## src/rtl/dmem_arbiter.sv

```systemverilog
// Purpose: two-way arbiter sharing one single-port data memory between the core MEM stage and the loader.
// Latency: grant is combinational in the request cycle; read data returns to its owner one cycle after the grant.
// Backpressure: a losing requester sees gnt=0 and must hold its request; the core sees this as core_stall.
//
// Ports:
//   clk, reset_n                      - rising-edge clock, asynchronous active-low reset
//   core_req/we/addr/wdata            - core request (fixed priority)
//   core_gnt/rvalid/rdata/stall       - core grant, read response, pipeline hold
//   ld_req/we/addr/wdata              - loader request (starvation-protected)
//   ld_gnt/rvalid/rdata               - loader grant and read response
//   mem_en/we/addr/wdata, mem_rdata   - single-port memory interface, rdata valid the cycle after a read strobe
module dmem_arbiter #(
  parameter int ADDR_W   = 10,
  parameter int DATA_W   = 32,
  parameter int MAX_WAIT = 4    // legal range 1..15
) (
  input  logic              clk,
  input  logic              reset_n,

  input  logic              core_req,
  input  logic              core_we,
  input  logic [ADDR_W-1:0] core_addr,
  input  logic [DATA_W-1:0] core_wdata,
  output logic              core_gnt,
  output logic              core_rvalid,
  output logic [DATA_W-1:0] core_rdata,
  output logic              core_stall,

  input  logic              ld_req,
  input  logic              ld_we,
  input  logic [ADDR_W-1:0] ld_addr,
  input  logic [DATA_W-1:0] ld_wdata,
  output logic              ld_gnt,
  output logic              ld_rvalid,
  output logic [DATA_W-1:0] ld_rdata,

  output logic              mem_en,
  output logic              mem_we,
  output logic [ADDR_W-1:0] mem_addr,
  output logic [DATA_W-1:0] mem_wdata,
  input  logic [DATA_W-1:0] mem_rdata
);

  typedef enum logic {
    CORE_PRI = 1'b0,
    LD_FORCE = 1'b1
  } state_t;

  localparam logic [3:0] MAX_WAIT_C = 4'(MAX_WAIT);
  localparam logic       OWNER_CORE = 1'b0;
  localparam logic       OWNER_LD   = 1'b1;

  state_t      state;
  logic [3:0]  wait_cnt;
  logic [3:0]  wait_inc;
  logic        rsp_valid;
  logic        rsp_owner;

  logic        ld_win;
  logic        core_win;
  logic        ld_lost;

  // ---------------------------------------------------------------------------
  // Arbitration. The state register is cleared asynchronously, so during reset
  // these terms naturally follow the core-priority rule.
  // ---------------------------------------------------------------------------
  assign ld_win   = ld_req & ((state == LD_FORCE) | ~core_req);
  assign core_win = core_req & ~ld_win;
  assign ld_lost  = ld_req & ~ld_win;
  assign wait_inc = wait_cnt + 4'd1;

  assign core_gnt   = core_win;
  assign ld_gnt     = ld_win;
  assign core_stall = core_req & ~core_win;

  // ---------------------------------------------------------------------------
  // Memory port mux: idle cycles drive a quiet, all-zero bus.
  // ---------------------------------------------------------------------------
  always_comb begin
    mem_en    = 1'b0;
    mem_we    = 1'b0;
    mem_addr  = '0;
    mem_wdata = '0;
    if (ld_win) begin
      mem_en    = 1'b1;
      mem_we    = ld_we;
      mem_addr  = ld_addr;
      mem_wdata = ld_wdata;
    end else if (core_win) begin
      mem_en    = 1'b1;
      mem_we    = core_we;
      mem_addr  = core_addr;
      mem_wdata = core_wdata;
    end
  end

  // ---------------------------------------------------------------------------
  // Starvation FSM. The force decision looks at the incremented count so that
  // the loader wins in the cycle right after its MAX_WAIT-th consecutive loss,
  // not one cycle later.
  // ---------------------------------------------------------------------------
  always_ff @(posedge clk or negedge reset_n) begin
    if (!reset_n) begin
      state    <= CORE_PRI;
      wait_cnt <= '0;
    end else begin
      if (ld_lost) begin
        wait_cnt <= wait_inc;
      end else begin
        wait_cnt <= '0;
      end

      if (state == CORE_PRI) begin
        if (ld_lost && (wait_inc >= MAX_WAIT_C)) begin
          state <= LD_FORCE;
        end
      end else begin
        // One forced grant is enough; a withdrawn loader request also releases the core.
        if (ld_win || !ld_req) begin
          state <= CORE_PRI;
        end
      end
    end
  end

  // ---------------------------------------------------------------------------
  // Read response tracking: one outstanding read at most, since the memory
  // returns data exactly one cycle after the strobe.
  // ---------------------------------------------------------------------------
  always_ff @(posedge clk or negedge reset_n) begin
    if (!reset_n) begin
      rsp_valid <= 1'b0;
      rsp_owner <= OWNER_CORE;
    end else begin
      rsp_valid <= (core_win & ~core_we) | (ld_win & ~ld_we);
      rsp_owner <= ld_win ? OWNER_LD : OWNER_CORE;
    end
  end

  // Non-owner read data is forced to zero so neither port sees the other's data.
  assign core_rvalid = rsp_valid & (rsp_owner == OWNER_CORE);
  assign ld_rvalid   = rsp_valid & (rsp_owner == OWNER_LD);
  assign core_rdata  = core_rvalid ? mem_rdata : '0;
  assign ld_rdata    = ld_rvalid   ? mem_rdata : '0;

endmodule

```

## config.mk

```make
export PLATFORM = asap7
export DESIGN_NAME = dmem_arbiter
export DESIGN_NICKNAME = d
export VERILOG_FILES = /design/src/rtl/dmem_arbiter.sv
export SDC_FILE = /design/constraint.sdc
export NUM_CORES = 1
export LEC_CHECK = 0
export BUFFER_PORTS_ARGS = -buffer_cell BUFx4_ASAP7_75t_R
export CORE_MARGIN = 1
export CORE_UTILIZATION = 34
export CORNER = WC
export CTS_CLUSTER_DIAMETER = 50
export DETAILED_ROUTE_END_ITERATION = 8
export PLACE_DENSITY_LB_ADDON = 0.3
export RECOVER_POWER = 100
export SYNTH_ARGS = -nofsm -noshare
export SYNTH_HDL_FRONTEND = slang
export SYNTH_SLANG_ARGS = --single-unit
```

## constraint.sdc

```tcl
# times in ps, capacitances in fF
create_clock -name clk -period 400 [get_ports clk]
set_input_delay 80 -clock clk [delete_from_list [all_inputs] [get_ports clk]]
set_output_delay 80 -clock clk [all_outputs]
set_load 10 [all_outputs]
```

==> flow_metrics.py, run 1 <==
metrics = {
    "yosys": {
        "ys_warn_count": 1,
        "ys_seq_area_frac": 0.121,
        "synth_area_per_cell_sq_um": 0.104,
        "syn-cell-area_sq_um": 21.9,
        "synth_area_leader_cell": "OA211x2",
        "synthDistinctLibCells": 20,
        "syn_inst": 211,
        "synth_area_leaders": "OA211x2 (24%), AND2x2 (14%), AO21x1 (14%), AND3x1 (14%), DFFASRHQNx1 (12%)",
        "ys_ff_latch": 7,
        "synth_top_area_frac": 0.240,
    },
    "outcome": {
        "status": "aborted with a tool error",
        "error_line": "[ERROR DPL-0038] Utilization greater than 100%, impossible to legalize",
        "failing_step": "5_1_grt",
    },
    "clock_network": {
        "root_buffer": "BUFx2",
        "cts_sinks": 7,
        "cts_buffers": 3,
        "cts-hold-fix-buffers": 0,
        "clockBufferDepth": 2,
        "cts_htree_levels": 1,
    },
    "placed_design": {
        "hpwl_um": 871,
        "gp_congestion": 0.590,
        "dp_slack_ps": -1.31,
        "io_buffer_count": 234,
    },
    "floorplanning": {
        "die_w_um": 10.0,
        "initial_core_util": 0.352,
        "io_pins": 235,
        "die_height_um": 10.0,
        "std_cell_rows": 29,
    },
    "grt": {
        "grt_max_degree": 34,
    },
    "timing": {
        "endpoint_type": "top-level output",
        "grt_worst_setup_endpoint": "mem_wdata[7]",
    },
}
==> cells by family after synthesis <==
kind of cell           Yosys count  synth area share
buffers and inverters           34             0.128
AND/OR/NAND/NOR                 76             0.304
flip-flops                       7             0.121
XOR/XNOR                         1           0.00734
other                            1           0.00200
AO/OA/AOI/OAI                   92             0.437
==> timing repair <==
| action | in CTS |
|---|---|
| gates resized for setup | 220 |
| endpoints found under the setup margin | 110 |
| gates cloned | 6 |
| pin swaps | 29 |
| setup buffers | 4 |
==> synthesized netlist by cell type <==
cell type    number
AO21x1           36
AND3x1           35
AO21x2            8
TIEHIx1           1
INVx1             4
OR2x2             2
BUFx6f            5
OR3x1             1
OAI21x1           1
OA211x2          45
NOR2x1            1
AND2x2           36
INVx4             1
NAND2x1           1
OA21x2            1
BUFx3             4
BUFx2            20
AOI21x1           1
XOR2x2            1
DFFASRHQNx1       7
==> through the flow <==
| stage | hold slack [ps] | TNS, ps | instance area (sq um) | instances | utilization |
|---|---|---|---|---|---|
| 3_3_place_gp | 84.0 | 0 | 47.0 | 495 | 0.756 |
| 4_1_cts | 24.1 | -2469 | 54.8 | 509 | 0.882 |
| 2_1_floorplan | 51.8 | 0 | 22.1 | 217 | - |
| 3_5_place_dp | 84.4 | -3.16 | 47.0 | 495 | 0.756 |
==> run 2: changes to the inputs <==
--- a/config.mk
+++ b/config.mk
@@ -7,11 +7,10 @@
 export LEC_CHECK = 0
 export BUFFER_PORTS_ARGS = -buffer_cell BUFx4_ASAP7_75t_R
 export CORE_MARGIN = 1
-export CORE_UTILIZATION = 34
+export CORE_UTILIZATION = 26
 export CORNER = WC
-export CTS_CLUSTER_DIAMETER = 50
 export DETAILED_ROUTE_END_ITERATION = 8
-export PLACE_DENSITY_LB_ADDON = 0.3
+export PLACE_DENSITY_LB_ADDON = 0.15
 export RECOVER_POWER = 100
 export SYNTH_ARGS = -nofsm -noshare
 export SYNTH_HDL_FRONTEND = slang
==> run 2 against run 1 <==
The flow now finishes, with violations (negative setup slack). Synthesized cell count did not move. Synthesized area stayed put.
==> flow_metrics.py, run 2 <==
metrics = {
    "clock_network": {
        "insertion_delay_ps": 54,
        "clockBufferDepth": 2,
        "cts-hold-fix-buffers": 0,
        "cts_buffers": 3,
        "tritoncts": "built",
        "clkSlewWorstSetupHoldPaths_ps": 22,
        "cts_sinks": 7,
        "cts_htree_levels": 1,
        "root_buffer": "BUFx2",
    },
    "yosys": {
        "synth_area_per_cell_sq_um": 0.104,
        "synthXorXnorAreaFrac": 0.00734,
        "synth_common_cells": "OA211x2 (45), AND2x2 (36), AO21x1 (36)",
        "synth_area_leader_cell": "OA211x2",
        "syn_inst": 211,
        "ys.flop_type": "DFFASRHQNx1",
        "syn-cell-area_sq_um": 21.9,
        "synth_area_leaders": "OA211x2 (24%), AND2x2 (14%), AO21x1 (14%), AND3x1 (14%), DFFASRHQNx1 (12%)",
        "synth-simple-area-share": 0.304,
        "synth-compound-area-share": 0.437,
        "synth-async-reset-ratio": 1.00,
        "synth-adder-area-share": 0,
        "synth_comb_area_leader": "compound AO/OA/AOI/OAI gates",
        "yosysMostFrequentCell": "OA211x2",
        "synth_top_area_frac": 0.240,
        "ys_warn_count": 1,
        "ys_ff_latch": 7,
        "synthDistinctLibCells": 20,
        "ys_seq_area_frac": 0.121,
    },
    "floorplanning": {
        "die_height_um": 11.2,
        "die_w_um": 11.2,
        "initial_core_util": 0.269,
        "core_region_area_sq_um": 81.3,
        "io_pins": 235,
        "std_cell_rows": 33,
        "die_area_sq_um": 125,
    },
    "critical_path": {
        "crit_arrival_ps": 357,
        "critical_path_class": "flop to primary output",
        "end_kind": "primary output",
        "reg2reg_slack_ps": 90,
        "critPathRequiredTime_ps": 320,
        "r2r_start": "state",
        "crit_chain": "BUFx6f, BUFx6f, OA211x2, AO21x1, BUFx6f",
        "reg2regPathDepth": 6,
        "cp_common_cell": "BUFx6f",
        "cp_top_family": "buffers and inverters",
        "path_buf_inv": 3,
        "r2r-end": "rsp_valid",
        "path_max_fanout": 17,
        "slowest_delay_ps": 92,
        "cp_slowest_cell": "DFFASRHQNx1",
        "start_kind": "flop",
    },
    "cells_and_area": {
        "layout-drive-gt1-share": 0.806,
        "antenna_cells": 0,
        "fin_util": 0.760,
        "area_growth_pct": 183,
        "fin_nets": 587,
        "largest_reg_flops": 4,
        "largest_register": "wait_cnt",
        "layout_common_cells": "BUFx4 (121), BUFx6f (102), OA211x2 (45)",
        "mostFrequentLayoutCell": "BUFx4",
    },
    "timing": {
        "setup_viol": 84,
        "slew_violations": 0,
        "worstMarginPinSlew_ps": 82.3,
        "slew_headroom": 0.743,
        "fin_skew_ps": 3.26,
        "rsz0062_at_grt": "true",
        "finalCritPeriodShare": 1.09,
        "fin_crit_ps": 437,
        "postLayoutSetupSlackWorst_ps": -36.7,
        "hold_viol": 0,
        "max_freq_ghz": 2.29,
    },
    "pwr": {
        "ir_drop_uv": 1010,
        "pwr_density_cell_mw_per_mm2": 3120,
        "p_total_uw": 193,
        "leakage_uw": 1.39,
    },
    "routing": {
        "dr_wl_m4_um": 207,
        "wl_per_cell_um": 2.65,
        "topRoutingLayerUsed": "M5",
        "drt-pass1-iter-count": 3,
        "routed_wl_um": 1410,
        "vias_per_cell": 6.69,
        "drtIter0Drc": 58,
        "wl_m2_um": 407,
        "vias": 3544,
        "antenna_left": 0,
        "wl_m3_um": 652,
        "drcViolationCount": 0,
    },
    "grt": {
        "grt_pass1_vias": 3329,
        "grt_max_degree": 34,
        "grt_pass1_wl_um": 1730,
        "overflow": 0,
        "grt_use_total": 0.109,
    },
    "run": {
        "max_cap_viol_count": 0,
    },
    "min_path": {
        "hold_class": "input pin to asynchronous set/reset pin",
    },
    "outcome": {
        "status": "complete, but fails checks",
        "violations": "negative setup slack",
    },
    "placed_design": {
        "gp_congestion": 0.561,
        "io_buffer_count": 234,
        "hpwl_um": 876,
    },
}
[run 2: cell counts after synthesis]
Identical to the previous run, type by type.
[run 2: per-stage QoR]
step	hold WS [ps]	instances	setup slack [ps]	cell area, sq um	TNS [ps]
final	24.0	530	-36.7	61.8	-1743
after global routing	19.5	530	-48.9	61.8	-2893
after CTS	23.0	522	-30.7	54.6	-1315
after detailed placement	84.3	505	-3.97	47.4	-80.9
after global placement	84.0	505	-4.49	47.4	-65.3
after floorplan	51.8	217	6.36	22.1	0
[run 2: power breakdown]
part	internal [uW]	total, uW	switching (uW)
combinational	80.7	168	86.1
sequential	10.7	11.1	0.458
clock	7.80	13.3	5.51
total	99.1	193	92.1
[run 2: metal layers]
layer / track usage / vias to the layer above
M1: - / 1269
M2: 0.204 / 1808
M3: 0.204 / 349
M4: 0.0682 / 118
M5: 0.0607 / 0
M6: 0 / 0
M7: 0 / -
[run 2: cells by family (layout without fill, tap and decap cells)]
family	Yosys count	in the layout
AO/OA/AOI/OAI	92	92
AND/OR/NAND/NOR	76	76
XOR/XNOR	1	1
other	1	7
flip-flops	7	7
buffers and inverters	34	281
[run 2: what timing repair did]
| item | 4_1_cts | 5_1_grt |
|---|---|---|
| setup endpoints to repair | 111 | 109 |
| hold endpoints to repair | 0 | 0 |
| gates cloned | 9 | 6 |
| gates resized for setup | 245 | 97 |
| setup buffers | 4 | 2 |
| pin swaps | 4 | 38 |
[run 2: worst max-delay path by stage]
| stage | startpoint | end | slack (ps) | cells past startpoint |
|---|---|---|---|---|
| finish | state | mem_addr[8] | -37 | 5 |
| global route | state | mem_addr[8] | -49 | 6 |
| CTS | state | mem_wdata[7] | -31 | 5 |
| detailed placement | core_req | mem_wdata[8] | -4 | 5 |
| global placement | core_req | mem_we | -4 | 5 |
| floorplan | state | mem_wdata[22] | 6 | 4 |
[run 2: layout make-up]
type	instances	area (sq um)
flip-flops and latches	7	2.65
inverters	5	0.277
well taps	66	1.92
clock buffers	4	0.292
repair buffers	272	37.8
multi-input cells	169	18.6
tie cells	7	0.306
fillers	344	19.5
(Power assumes the default switching activity.)
==> run 3: changes to the inputs <==
--- a/config.mk
+++ b/config.mk
@@ -5,7 +5,7 @@
 export SDC_FILE = /design/constraint.sdc
 export NUM_CORES = 1
 export LEC_CHECK = 0
-export BUFFER_PORTS_ARGS = -buffer_cell BUFx4_ASAP7_75t_R
+export BUFFER_PORTS_ARGS = -buffer_cell BUFx2_ASAP7_75t_R
 export CORE_MARGIN = 1
 export CORE_UTILIZATION = 26
 export CORNER = WC
==> run 3 against run 2 <==
The flow still finishes with violations (negative setup slack). Die area unchanged. Clock power about the same. First-iteration DRC count increased by 130%. Clock skew decreased by 0.48 ps. Critical path depth increased by 1. Sequential share of layout area increased by 0.16 points. Worst setup slack worse by 8.0 ps. Global-route usage shrank 0.39 points. Cell count shrank 0.38%. Via count is essentially flat.
==> flow_metrics.py, run 3 (synthesized netlist as in run 2, its figures left out) <==
metrics = {
    "critical_path": {
        "reg2regPathDepth": 5,
        "crit_arrival_ps": 365,
        "end_kind": "primary output",
        "path_depth": 6,
        "slowest_delay_ps": 93,
        "start_kind": "flop",
        "critical_path_class": "flop to primary output",
        "cp_top_family": "buffers and inverters",
        "crit_chain": "BUFx3, AOI21x1, BUFx6f, BUFx12f, AO21x1, BUFx6f",
        "cp_slowest_cell": "DFFASRHQNx1",
        "path_buf_inv": 4,
        "path_max_fanout": 9,
        "cp_common_cell": "BUFx6f",
        "critPathRequiredTime_ps": 320,
    },
    "cells_and_area": {
        "design_area_sq_um": 59.6,
        "layout-drive-gt1-share": 0.807,
        "final_cell_count_no_fill": 528,
        "mostFrequentLayoutCell": "BUFx2",
        "layout_common_cells": "BUFx2 (131), BUFx6f (86), BUFx12f (49)",
        "largest_reg_flops": 4,
        "largest_register": "wait_cnt",
        "area_growth_pct": 173,
        "fin_nets": 585,
        "n_fill_cell": 340,
        "antenna_cells": 0,
    },
    "min_path": {
        "hold_class": "input pin to asynchronous set/reset pin",
    },
    "routing": {
        "vias_per_cell": 6.71,
        "drtIter0Drc": 132,
        "wl_m2_um": 404,
        "wl_per_cell_um": 2.71,
        "drcViolationCount": 0,
        "wl_m3_um": 670,
        "antenna_left": 0,
        "routed_wl_um": 1430,
        "drt-pass1-iter-count": 4,
        "dr_wl_m4_um": 212,
        "vias": 3542,
    },
    "timing": {
        "max_freq_ghz": 2.25,
        "setup_viol": 86,
        "worstMarginPinSlew_ps": 83.9,
        "slew_headroom": 0.738,
        "slew_violations": 0,
        "fin_crit_ps": 445,
        "hold_viol": 0,
        "postLayoutSetupSlackWorst_ps": -44.7,
        "fin_skew_ps": 2.77,
        "finalCritPeriodShare": 1.11,
        "rsz0062_at_grt": "true",
    },
    "floorplanning": {
        "io_pins": 235,
        "die_w_um": 11.2,
        "die_area_sq_um": 125,
        "initial_core_util": 0.269,
        "core_region_area_sq_um": 81.3,
        "die_height_um": 11.2,
        "std_cell_rows": 33,
    },
    "clock_network": {
        "root_buffer": "BUFx2",
        "cts-hold-fix-buffers": 0,
        "cts_htree_levels": 1,
        "clkSlewWorstSetupHoldPaths_ps": 22,
        "cts_buffers": 3,
        "insertion_delay_ps": 54,
        "cts_sinks": 7,
        "tritoncts": "built",
        "clockBufferDepth": 2,
    },
    "pwr": {
        "pwr_density_cell_mw_per_mm2": 3140,
        "leakage_uw": 1.37,
        "ir_drop_uv": 990,
        "p_total_uw": 187,
    },
    "grt": {
        "grt_pass1_wl_um": 1690,
        "overflow": 0,
        "grt_pass1_vias": 3193,
        "grt_max_degree": 35,
        "grt_use_total": 0.105,
    },
    "placed_design": {
        "postPlaceCellArea_sq_um": 40.1,
        "hpwl_um": 815,
        "io_buffer_count": 234,
        "dp_slack_ps": 5.58,
        "dpl.cell_count": 501,
        "gp_congestion": 0.578,
    },
    "outcome": {
        "status": "complete, but fails checks",
        "violations": "negative setup slack",
    },
    "run": {
        "max_cap_viol_count": 0,
    },
}
==> run 3: per-layer routing <==
metal | GRT usage | vias up | share of wire
M1 | - | 1265 | -
M2 | 0.192 | 1743 | 0.28
M3 | 0.195 | 386 | 0.47
M4 | 0.0659 | 148 | 0.15
M5 | 0.0668 | 0 | 0.099
M6 | 0 | 0 | 0
M7 | 0 | - | 0
==> run 3: final timing paths <==
kind,start,endpoint,slack [ps]
worst max-delay path,state,mem_wdata[0],-45
worst min-delay path,reset_n,wait_cnt[0],21
worst max register to register,state,wait_cnt[3],76
worst min register to register,wait_cnt[2],wait_cnt[2],109
max in group asynchronous,reset_n,state,363
min in group clk,ld_we,rsp_valid,63
==> run 3: power by group <==
group / leakage (uW) / internal, uW / switching [uW]
Sequential: 0.0138 / 10.7 / 0.455
Combinational: 1.35 / 73.9 / 86.8
Clock: 0.00377 / 7.81 / 5.77
==> run 3: layout make-up <==
type | instances | area, sq um | share of cell area
timing repair buffer | 270 | 35.4 | 0.595
multi-input combinational | 169 | 18.7 | 0.314
sequential | 7 | 2.65 | 0.0446
tap | 66 | 1.92 | 0.0323
tie | 7 | 0.306 | 0.00514
clock buffer | 4 | 0.292 | 0.00490
inverter | 5 | 0.277 | 0.00465
==> run 3: worst reg2reg max path: cells and delay by family, from the launching register on <==
| kind | cells | stage delay [ps] |
|---|---|---|
| AND/OR/NAND/NOR | 2 | 99 |
| flip-flops | 1 | 87 |
| buffers and inverters | 3 | 108 |
==> run 3: stage by stage <==
| stage | hold slack [ps] | TNS (ps) | utilization |
|---|---|---|---|
| 2_1_floorplan | 51.8 | 0 | - |
| 3_3_place_gp | 81.7 | 0 | 0.494 |
| 3_5_place_dp | 81.4 | 0 | 0.494 |
| 4_1_cts | 21.8 | -1837 | 0.624 |
| 5_1_grt | 19.0 | -3549 | 0.732 |
| 6_report | 21.4 | -2335 | 0.732 |
==> run 3: timing repair <==
item,in CTS,in global routing
resized for setup,359,104
setup endpoints to repair,110,112
hold endpoints to repair,0,0
pin swaps,14,46
gates cloned,6,8
setup buffers,4,7
==> run 4: changes to the inputs <==
--- a/config.mk
+++ b/config.mk
@@ -5,6 +5,7 @@
 export SDC_FILE = /design/constraint.sdc
 export NUM_CORES = 1
 export LEC_CHECK = 0
+export ABC_AREA = 1
 export BUFFER_PORTS_ARGS = -buffer_cell BUFx2_ASAP7_75t_R
 export CORE_MARGIN = 1
 export CORE_UTILIZATION = 26
==> run 4 against run 3 <==
The run still ends with negative setup slack unresolved. Fmax fell by 1.4%. Non-clock buffer count fell by 8. Combinational power fell by 4%. Hold slack got worse by 0.16 ps. Power fell by 3.3%.
==> flow_metrics.py, run 4 <==
metrics = {
    "yosys": {
        "syn_inst": 247,
        "synth_area_leader_cell": "NOR2x1",
        "synth_area_leaders": "NOR2x1 (19%), AO21x1 (14%), AND2x2 (14%), AND3x1 (14%), DFFASRHQNx1 (12%)",
        "yosysMostFrequentCell": "INVx1",
        "syn-cell-area_sq_um": 22.0,
        "synth_common_cells": "INVx1 (50), NOR2x1 (47), AO21x1 (36)",
        "synth_top_area_frac": 0.187,
        "ys.flop_type": "DFFASRHQNx1",
        "ys_seq_area_frac": 0.121,
        "synthDistinctLibCells": 18,
        "ys_warn_count": 1,
        "synth_area_per_cell_sq_um": 0.0890,
        "synth-async-reset-ratio": 1.00,
        "ys_ff_latch": 7,
    },
    "timing": {
        "finalCritPeriodShare": 1.13,
        "slew_violations": 0,
        "max_freq_ghz": 2.22,
        "worstMarginPinSlew_ps": 83.9,
        "fin_crit_ps": 451,
        "hold_viol": 0,
        "rsz0062_at_grt": "true",
        "fin_skew_ps": 3.06,
        "postLayoutSetupSlackWorst_ps": -51.0,
        "slew_headroom": 0.738,
        "setup_viol": 99,
        "whs_ps": 21.2,
    },
    "placed_design": {
        "gp_congestion": 0.589,
        "hpwl_um": 814,
        "io_buffer_count": 234,
        "dpl.cell_count": 549,
    },
    "clock_network": {
        "cts_buffers": 3,
        "cts_sinks": 7,
        "insertion_delay_ps": 54,
        "root_buffer": "BUFx2",
        "tritoncts": "built",
        "clkSlewWorstSetupHoldPaths_ps": 22,
        "cts-hold-fix-buffers": 0,
        "cts_htree_levels": 1,
        "clockBufferDepth": 2,
    },
    "routing": {
        "drt-pass1-iter-count": 3,
        "wl_per_cell_um": 2.15,
        "wl_m3_um": 532,
        "dr_wl_m4_um": 177,
        "drcViolationCount": 0,
        "topRoutingLayerUsed": "M5",
        "wl_m2_um": 354,
        "drtIter0Drc": 80,
        "vias_per_cell": 5.73,
        "vias": 3256,
        "routed_wl_um": 1220,
        "antenna_left": 0,
    },
    "critical_path": {
        "start_kind": "flop",
        "reg2reg_slack_ps": 111,
        "crit_arrival_ps": 371,
        "end_kind": "primary output",
        "r2r_start": "state",
        "path_max_fanout": 16,
        "r2r-end": "state",
        "reg2regPathDepth": 6,
        "critPathRequiredTime_ps": 320,
        "critical_path_class": "flop to primary output",
    },
    "pwr": {
        "pwr_density_cell_mw_per_mm2": 3100,
        "leakage_uw": 1.28,
        "ir_drop_uv": 964,
        "p_total_uw": 181,
    },
    "cells_and_area": {
        "area_growth_pct": 165,
        "largest_reg_flops": 4,
        "fin_nets": 625,
        "largest_register": "wait_cnt",
        "mostFrequentLayoutCell": "BUFx2",
        "layout-drive-gt1-share": 0.629,
        "final_cell_count_no_fill": 568,
        "antenna_cells": 0,
        "fin_util": 0.717,
        "layout_common_cells": "BUFx2 (132), BUFx6f (88), INVx1 (49)",
    },
    "run": {
        "max_cap_viol_count": 0,
    },
    "min_path": {
        "hold_class": "input pin to asynchronous set/reset pin",
    },
    "floorplanning": {
        "die_height_um": 11.2,
        "std_cell_rows": 33,
        "die_area_sq_um": 125,
        "io_pins": 235,
        "die_w_um": 11.2,
        "core_region_area_sq_um": 81.3,
        "initial_core_util": 0.270,
    },
    "outcome": {
        "status": "complete, but fails checks",
        "violations": "negative setup slack",
    },
    "grt": {
        "grt_pass1_wl_um": 1630,
        "grt_pass1_vias": 3212,
        "grt_max_degree": 34,
        "overflow": 0,
        "grt_use_total": 0.104,
    },
}
[run 4: cell types whose count changed after synthesis, sizes merged, moves of 2 or more]
cell	change
INV	+47
NOR2	+46
OA211	-45
BUF	-12
NAND2	+4
OAI21	+2
OR2	-2
[run 4: final cells by class]
type	instances	area (sq um)
Inverter	52	2.38
Multi-Input combinational cell	170	17.4
Tap cell	66	1.92
Fill cell	370	23.0
Sequential cell	7	2.65
Clock buffer	4	0.292
Tie cell	7	0.306
Timing Repair Buffer	262	33.4
[run 4: logic make-up after synthesis]
| logic type | count (synthesis) | synth area share |
|---|---|---|
| buffers and inverters | 69 | 0.180 |
| other | 1 | 0.00199 |
| DFF | 7 | 0.121 |
| and+or+nand+nor | 122 | 0.494 |
| AOI/OAI and AO/OA | 48 | 0.203 |
[run 4: how the worst max path moves through the flow]
stage / slack [ps] / startpoint / endpoint
3_5_place_dp: -11 / core_req / mem_wdata[28]
6_report: -51 / state / mem_wdata[23]
2_1_floorplan: -6 / state / mem_wdata[22]
4_1_cts: -54 / state / mem_wdata[23]
5_1_grt: -71 / state / mem_addr[4]
3_3_place_gp: -10 / core_req / mem_addr[6]
[run 4: critical path, cell delays in order, from the launching register on]
cell	delay, ps
DFFASRHQNx1	88
BUFx3	35
NAND2x2	15
NAND2x2	36
BUFx12f	45
NOR2x1	19
AO21x2	41
BUFx6f	35
[run 4: layer usage]
layer | global-route usage | vias up
M7 | 0 | -
M6 | 0 | 0
M5 | 0.0701 | 0
M4 | 0.0656 | 135
M3 | 0.201 | 327
M2 | 0.175 | 1537
M1 | - | 1257
[run 4: what timing repair did]
item / 4_1_cts / 5_1_grt
cloned: 7 / 2
pin swaps: 10 / 26
endpoints found under the setup margin: 110 / 111
setup buffers: 4 / 2
gates resized for setup: 399 / 41
[run 4: report_power, final]
part	internal [uW]	switching [uW]	leakage [uW]
Sequential	10.7	0.474	0.0138
Combinational	67.9	87.2	1.26
Clock	7.80	5.50	0.00377
Total	86.4	93.1	1.28
[run 4: per-stage QoR]
step	setup TNS (ps)	instance area [sq um]	setup slack, ps
2_1_floorplan	-12.3	22.3	-6.16
3_3_place_gp	-240	41.1	-10.2
3_5_place_dp	-264	41.1	-11.0
4_1_cts	-2676	55.0	-54.2
5_1_grt	-4025	58.3	-70.6
6_report	-2490	58.3	-51.0
